$ cat src/rtl/lsu.sv
// Load/store unit: byte/half/word accesses onto a word-wide data memory,
// with read-modify-write for sub-word stores and rejection of bad accesses.
module lsu #(
   parameter int DM_AW    = 16,
   parameter int DM_WORDS = 32
) (
   input  logic             clk,
   input  logic             rst,
   input  logic             req_valid,
   output logic             req_ready,
   input  logic             req_we,
   input  logic [1:0]       req_size,
   input  logic             req_unsigned,
   input  logic [31:0]      req_addr,
   input  logic [31:0]      req_wdata,
   output logic             resp_valid,
   output logic [31:0]      resp_rdata,
   output logic             resp_err,
   output logic [DM_AW-1:0] dm_addr,
   output logic [31:0]      dm_wd,
   output logic             dm_we,
   input  logic [31:0]      dm_rd
);

   localparam logic [31:0] WORDS_LIM = 32'(DM_WORDS);

   typedef enum logic [1:0] {IDLE, READ, WRITE, RESP} state_t;

   state_t state, next;

   logic             we_q;
   logic [1:0]       size_q;
   logic             uns_q;
   logic [1:0]       lo_q;
   logic [31:0]      wdata_q;
   logic [DM_AW-1:0] idx_q;
   logic             err_q;
   logic [31:0]      rd_q;

   logic             accept;
   logic             acc_err;
   logic [7:0]       byte_sel;
   logic [15:0]      half_sel;
   logic [31:0]      load_val;
   logic [31:0]      merged;

   assign accept = req_valid & req_ready;

   always_comb begin
      acc_err = 1'b0;
      case (req_size)
         2'b01:   acc_err = req_addr[0];
         2'b10:   acc_err = |req_addr[1:0];
         2'b11:   acc_err = 1'b1;
         default: acc_err = 1'b0;
      endcase
      if ({2'b00, req_addr[31:2]} >= WORDS_LIM)
         acc_err = 1'b1;
   end

   // State register
   always_ff @(posedge clk) begin
      if (!rst)
         state <= IDLE;
      else
         state <= next;
   end

   // Next-state logic
   always_comb begin
      next = state;
      case (state)
         IDLE: begin
            if (req_valid) begin
               if (acc_err)
                  next = RESP;
               else if (!req_we || req_size != 2'b10)
                  next = READ;
               else
                  next = WRITE;
            end
         end
         READ:    next = we_q ? WRITE : RESP;
         WRITE:   next = RESP;
         RESP:    next = IDLE;
         default: next = IDLE;
      endcase
   end

   always_ff @(posedge clk) begin
      if (!rst) begin
         we_q    <= 1'b0;
         size_q  <= '0;
         uns_q   <= 1'b0;
         lo_q    <= '0;
         wdata_q <= '0;
         idx_q   <= '0;
         err_q   <= 1'b0;
         rd_q    <= '0;
      end else begin
         if (accept) begin
            we_q    <= req_we;
            size_q  <= req_size;
            uns_q   <= req_unsigned;
            lo_q    <= req_addr[1:0];
            wdata_q <= req_wdata;
            idx_q   <= req_addr[DM_AW+1:2];
            err_q   <= acc_err;
         end
         if (state == READ)
            rd_q <= dm_rd;
      end
   end

   always_comb begin
      case (lo_q)
         2'd0:    byte_sel = rd_q[7:0];
         2'd1:    byte_sel = rd_q[15:8];
         2'd2:    byte_sel = rd_q[23:16];
         default: byte_sel = rd_q[31:24];
      endcase
      half_sel = lo_q[1] ? rd_q[31:16] : rd_q[15:0];
      case (size_q)
         2'b00:   load_val = uns_q ? {24'd0, byte_sel} : {{24{byte_sel[7]}}, byte_sel};
         2'b01:   load_val = uns_q ? {16'd0, half_sel} : {{16{half_sel[15]}}, half_sel};
         default: load_val = rd_q;
      endcase
   end

   always_comb begin
      merged = rd_q;
      case (size_q)
         2'b00: begin
            case (lo_q)
               2'd0:    merged[7:0]   = wdata_q[7:0];
               2'd1:    merged[15:8]  = wdata_q[7:0];
               2'd2:    merged[23:16] = wdata_q[7:0];
               default: merged[31:24] = wdata_q[7:0];
            endcase
         end
         2'b01: begin
            if (lo_q[1])
               merged[31:16] = wdata_q[15:0];
            else
               merged[15:0] = wdata_q[15:0];
         end
         default: merged = wdata_q;
      endcase
   end

   // Output logic; the write strobe is also gated by reset so an aborted
   // WRITE never reaches memory.
   always_comb begin
      req_ready  = rst && (state == IDLE);
      dm_we      = rst && (state == WRITE);
      resp_valid = (state == RESP);
      resp_err   = (state == RESP) && err_q;
      resp_rdata = (state == RESP && !we_q && !err_q) ? load_val : '0;
      dm_addr    = idx_q;
      dm_wd      = merged;
   end

endmodule

$ cat config.mk
export PLATFORM = ihp-sg13g2
export DESIGN_NAME = lsu
export DESIGN_NICKNAME = d
export VERILOG_FILES = /design/src/rtl/lsu.sv
export SDC_FILE = /design/constraint.sdc
export NUM_CORES = 1
export LEC_CHECK = 0
export BUFFER_PORTS_ARGS = -buffer_cell sg13g2_buf_2
export CAP_MARGIN = 20
export CORE_MARGIN = 24
export CORE_UTILIZATION = 35
export CTS_BUF_LIST = sg13g2_buf_8 sg13g2_buf_16
export DETAILED_ROUTE_END_ITERATION = 6
export PLACE_DENSITY = 0.66
export REMOVE_ABC_BUFFERS = 1
export SYNTH_ARGS = -nofsm -noshare
export SYNTH_HDL_FRONTEND = slang
export SYNTH_SLANG_ARGS = --single-unit
$ cat constraint.sdc
create_clock -name clk -period 2.2 [get_ports clk]
set_input_delay 0.22 -clock clk [delete_from_list [all_inputs] [get_ports clk]]
set_output_delay 0.22 -clock clk [all_outputs]
set_load 0.02 [all_outputs]
Yosys cells after proc, flatten, opt, wreduce, memory -nomap -nowiden
Index checks and enable logic that the tools add are counted.
{"block": "totals", "ff_bits": 89, "elab_cells": 56, "out_inout_bits": 84, "inputBits": 103}
{"block": "classes", "order_cmp": 1, "n_reduce_logical": 14, "eq_ne": 11, "muxes": 20, "bitwise_logic": 1}
{"operator": "case mux 32 bit (2 select lines)", "count": 2}
{"operator": "two-way mux 32 bit", "count": 3}
{"operator": "two-way mux 16 bit", "count": 3}
{"operator": "two-way mux 8 bit", "count": 4}
{"operator": "greater-or-equal comparator 30 x 6 -> 1 bit (second input constant)", "count": 1}
{"operator": "case mux 8 bit (3 select lines)", "count": 1}
{"operator": "equality test 2 bit (second input constant)", "count": 5}
{"operator": "equality test 2 x 1 -> 1 bit (second input constant)", "count": 4}
{"operator": "case mux 2 bit (4 select lines)", "count": 1}
{"operator": "logical NOT 2 bit", "count": 3}
{"operator": "two-way mux 2 bit", "count": 3}
{"operator": "logical AND 1 bit", "count": 5}
{"operator": "!= test 2 bit (second input constant)", "count": 2}
{"operator": "logical NOT 1 bit", "count": 3}
{"operator": "case mux 1 bit (3 select lines)", "count": 1}
{"operator": "OR reduction 3 bit", "count": 1}
{"operator": "two-way mux 1 bit", "count": 2}
{"operator": "OR reduction 2 bit", "count": 1}
{"operator": "AND 1 bit", "count": 1}
{"operator": "logical OR 1 bit", "count": 1}

Depth between registers and ports, before layout
{"block": "logic_depth", "word_depth": 6, "depth_mapped": 7, "depth_no_buf": 4}

Worst setup path before layout
OpenSTA, ideal clock, no wires.
{"block": "synth_timing", "path_type": "reg2out", "from": "reg lo_q[1]", "to": "out resp_rdata[21]", "path_slack_ps": 1066, "arrival_time_ps": 914, "n_path_buf": 3, "required_time_ps": 1980, "stages_incl_launch_ff": 8, "cell_sequence": "dfrbpq_1 -> buf_16 -> mux2_2 -> mux2_1 -> nand3b_1 -> buf_8 -> buf_16 -> a21oi_2"}
{"block": "synth_between", "elab_chain_cells": 5, "elab_cells_between_ends": 9, "classes_between": "eq/ne (2); mux (6); reduce/logical (1)"}
{"item": "from (decl)", "line_no": "34", "source": "logic [1:0] lo_q;"}
{"item": "from (signal assigned)", "line_no": "105", "source": "lo_q <= req_addr[1:0];"}
{"item": "equality test 2 bit (tied with other cells)", "line_no": "116", "source": "case (lo_q)"}
{"item": "case mux 8 bit (3 select lines)", "line_no": "116"}
{"item": "two-way mux 32 bit", "line_no": "124", "source": "2'b00: load_val = uns_q ? {24'd0, byte_sel} : {{24{byte_sel[7]}}, byte_sel};"}
{"item": "case mux 32 bit (2 select lines) (*)", "line_no": "123", "source": "case (size_q)"}
{"item": "two-way mux 32 bit (*)", "line_no": "158", "source": "resp_rdata = (state == RESP && !we_q && !err_q) ? load_val : '0;"}
{"item": "to (decl)", "line_no": "17", "source": "output logic [31:0] resp_rdata,"}
Mark *: on every way between the ends. The rest lies on a longest branch, timed or not.

Worst setup path after layout
{"block": "layout_timing", "from": "reg lo_q[1]", "to": "out resp_rdata[2]"}
Same word-level chain as after synthesis.

==> run_results.csv <==
group,metric,value,unit
floorplan,dieWidth,215,microns
synthesis,synth.most_common_cell,"dfrbpq_1",
worst_setup_path,critical_path.max_fanout,8,
clock_tree,numCtsBuffers,17,
timing,final.min_clock_period,1940,ps
worst_setup_path,crit_arrival,1720,ps
worst_setup_path,cp_top_family,"compound AO/OA/AOI/OAI gates",
detailed_routing,drc,0,
power_and_ir_drop,p_per_area,368,nW/um^2
worst_setup_path,start_kind,"flip-flop",
synthesis,synthTopCellsByArea,"dfrbpq_1, mux2_1, o21ai_1",
synthesis,syn_area,9790,sq um
synthesis,synth_sequential_area_ratio,44.6,%
power_and_ir_drop,total_power,4.61,mW
layout,nFillCells,1706,
detailed_routing,num_vias,4893,
worst_setup_path,cp.required,1980,ps
timing,whs,90.9,ps
grt,antenna_found_initial,0,
clock_tree,cts_root_buf,"buf_8",
synthesis,yosys_warnings,1,
clock_tree,clk_path_buf_depth,2,
detailed_routing,metal2_length,14200,microns
run_status,status,"finished with violations",
detailed_routing,first_pass_iters,4,
grt,grt_remaining_overflow,0,
run,drv_cap,0,
timing,report.final.slew_viol_count,0,
worst_setup_path,r2r_cells,5,
layout,syn2layout_area_growth,28.0,%
layout,multiInputGateArea,4250,sq um
detailed_routing,ant_nets,0,
timing,hold_viol,0,
synthesis,synth_cell_type_count,30,
clock_tree,cts_tree,"done",
timing,worst_clock_skew,3.85,ps
timing,worstMarginPinSlew,520,ps
placement,gp_congestion,0.544,
clock_tree,cts.reportedPaths.clkPinSlew,30,ps
layout,drive_gt1_share,24.8,%
power_and_ir_drop,leakagePower,973,nW
clock_tree,h-tree-depth,4,
synthesis,synth_area_leader_cell,"dfrbpq_1",
grt,grt_pass1_wl,37800,microns
clock_tree,clkSinkCount,89,
worst_setup_path,worst_path_most_repeated_cell,"buf_2",
clock_tree,post_cts_resized,0,
layout,n_antenna_cell,0,
layout,ff_latch_area,4360,sq um
worst_setup_path,cpPeakStageDelay,460,ps
worst_setup_path,crit_chain,"buf_1, o21ai_1, buf_2, a22oi_1, a21oi_1, buf_2",
detailed_routing,drtIter0Drc,226,
floorplan,core_region_area,27200,sq um
clock_tree,ctsHoldBuffers,0,
floorplan,io_pins,187,
synthesis,ys_seq_elements,89,
worst_setup_path,crit_cells,6,
grt,grt_util_all_layers,7.62,%
synthesis,syn_inst,588,
worst_setup_path,path_buf_inv,3,
worst_hold_path,hold_depth,3,
detailed_routing,avgViaCountPerCell,5.45,
placement,placed_cell_area,11700,sq um
layout,fin_nets,996,
floorplan,nWellTaps,0,
synthesis,yosys.area.top_type_share,44.6,%
clock_tree,clock_latency,300,ps
timing,drv_fanout,1,
power_and_ir_drop,irDropWorstVdd,21.9,mV
floorplan,fp-row-count,43,
grt,grt_start_max_net_pins,17,
detailed_routing,routed_wl,26800,microns
detailed_routing,metal3RoutedLength,11900,microns
grt,first_global_vias,5086,
floorplan,design.die.area,46300,sq um
timing,slew_headroom,79.3,%
timing,rsz0062_at_grt,"no",
detailed_routing,wire_per_inst,29.9,microns
worst_setup_path,cp-end-kind,"primary output",
timing,setup_viol,0,
placement,io_buffers,186,
floorplan,initial_core_util,36.0,%
detailed_routing,wl_metal4,643,microns
worst_setup_path,crit_type,"reg2out",
placement,dp_hpwl,22300,microns
synthesis,ys.flop_type,"dfrbpq_1",
synthesis,synth_common_cells,"dfrbpq_1, o21ai_1, mux2_1, inv_1, nand3_1",
worst_setup_path,slowest_stage,"o21ai_1",
timing,period_share,88.1,%
timing,max_freq,516,MHz
synthesis,synth_area_per_cell,16.6,sq um
floorplan,die_h,215,microns
worst_hold_path,hold_path_class,"in2reg",
layout,final_area,12500,sq um
run_status,violations,"max-fanout violations",
clock_tree,postCtsSetupBuffers,0,
==> sequential cells by signal, indices dropped and copies added, names as in the netlist <==
name / flops
uns_q: 1
err_q: 1
wdata_q: 32
state: 2
size_q: 2
dm_addr: 16
lo_q: 2
we_q: 1
rd_q: 32
==> through the flow <==
step / utilization, % / setup TNS [ps] / cells / worst slack (ps)
floorplan: - / -39890 / 624 / -726
global placement: 43.3 / 0 / 874 / 613
detailed placement: 43.3 / 0 / 874 / 569
CTS: 46.2 / 0 / 898 / 223
global route: 46.2 / 0 / 898 / 92.3
finish: 46.2 / 0 / 898 / 263
==> where the power goes <==
part	switching, mW	internal (mW)
Combinational	0.331	0.273
Sequential	0.0659	2.33
Clock	0.510	1.10
==> worst paths after layout <==
check | slack (ps) | end | start
worst max-delay path | 260 | resp_rdata[2] | lo_q[1]$_SDFFE_PN0P_
worst min-delay path | 90 | wdata_q[24]$_SDFFE_PN0P_ | req_wdata[24]
worst max register to register | 800 | rd_q[26]$_SDFFE_PN0P_ | state[0]$_SDFFE_PN0P_
worst min register to register | 290 | wdata_q[16]$_SDFFE_PN0P_ | wdata_q[16]$_SDFFE_PN0P_
==> worst min-delay path: cells and delay by family <==
| family | cells | cell delay, ps |
|---|---|---|
| compound gates | 1 | 50 |
| buf+inv | 2 | 90 |
==> routing by layer <==
| metal | vias up | part of all wire, % | global-route usage (%) |
|---|---|---|---|
| Metal3 | 91 | 45 | 12.3 |
| Metal5 | - | 0.067 | 0 |
| Metal1 | 2630 | - | - |
| Metal2 | 2169 | 53 | 18.7 |
| Metal4 | 3 | 2.4 | 0.173 |
==> layout by cell type (no fill, tap or decap) <==
cell        n
nand3_1    58
nor2b_2     1
a221oi_1    4
nand2b_1    1
nor2b_1     1
buf_8       1
a21oi_2    11
a21oi_1    20
buf_16     16
a21o_1      1
dfrbpq_1   89
buf_1      61
nand3b_1    3
a22oi_1    38
tiehi      89
inv_2       2
inv_1      65
mux2_1     70
nand2_1    47
and2_1     39
mux2_2      2
nand4_1     1
or2_1       2
buf_2     189
nor4_1      5
nor3_1      3
o21ai_1    72
nor3_2      1
nor2_1      6
==> cells by family after synthesis <==
family | synth area share (%)
and+or+nand+nor | 14.9
AOI/OAI and AO/OA | 15.1
buffers and inverters | 12.0
DFF | 44.6
muxes | 13.4
other | 0.0742
==> layout make-up <==
cell class,count,share of cell area [%]
Inverter,60,2.64
Multi-Input combinational cell,386,33.9
Timing Repair Buffer,250,17.2
Sequential cell,89,34.8
Clock inverter,7,0.304
Tie cell,89,5.15
Clock buffer,17,5.98
Power figures use the tool's default switching activity.
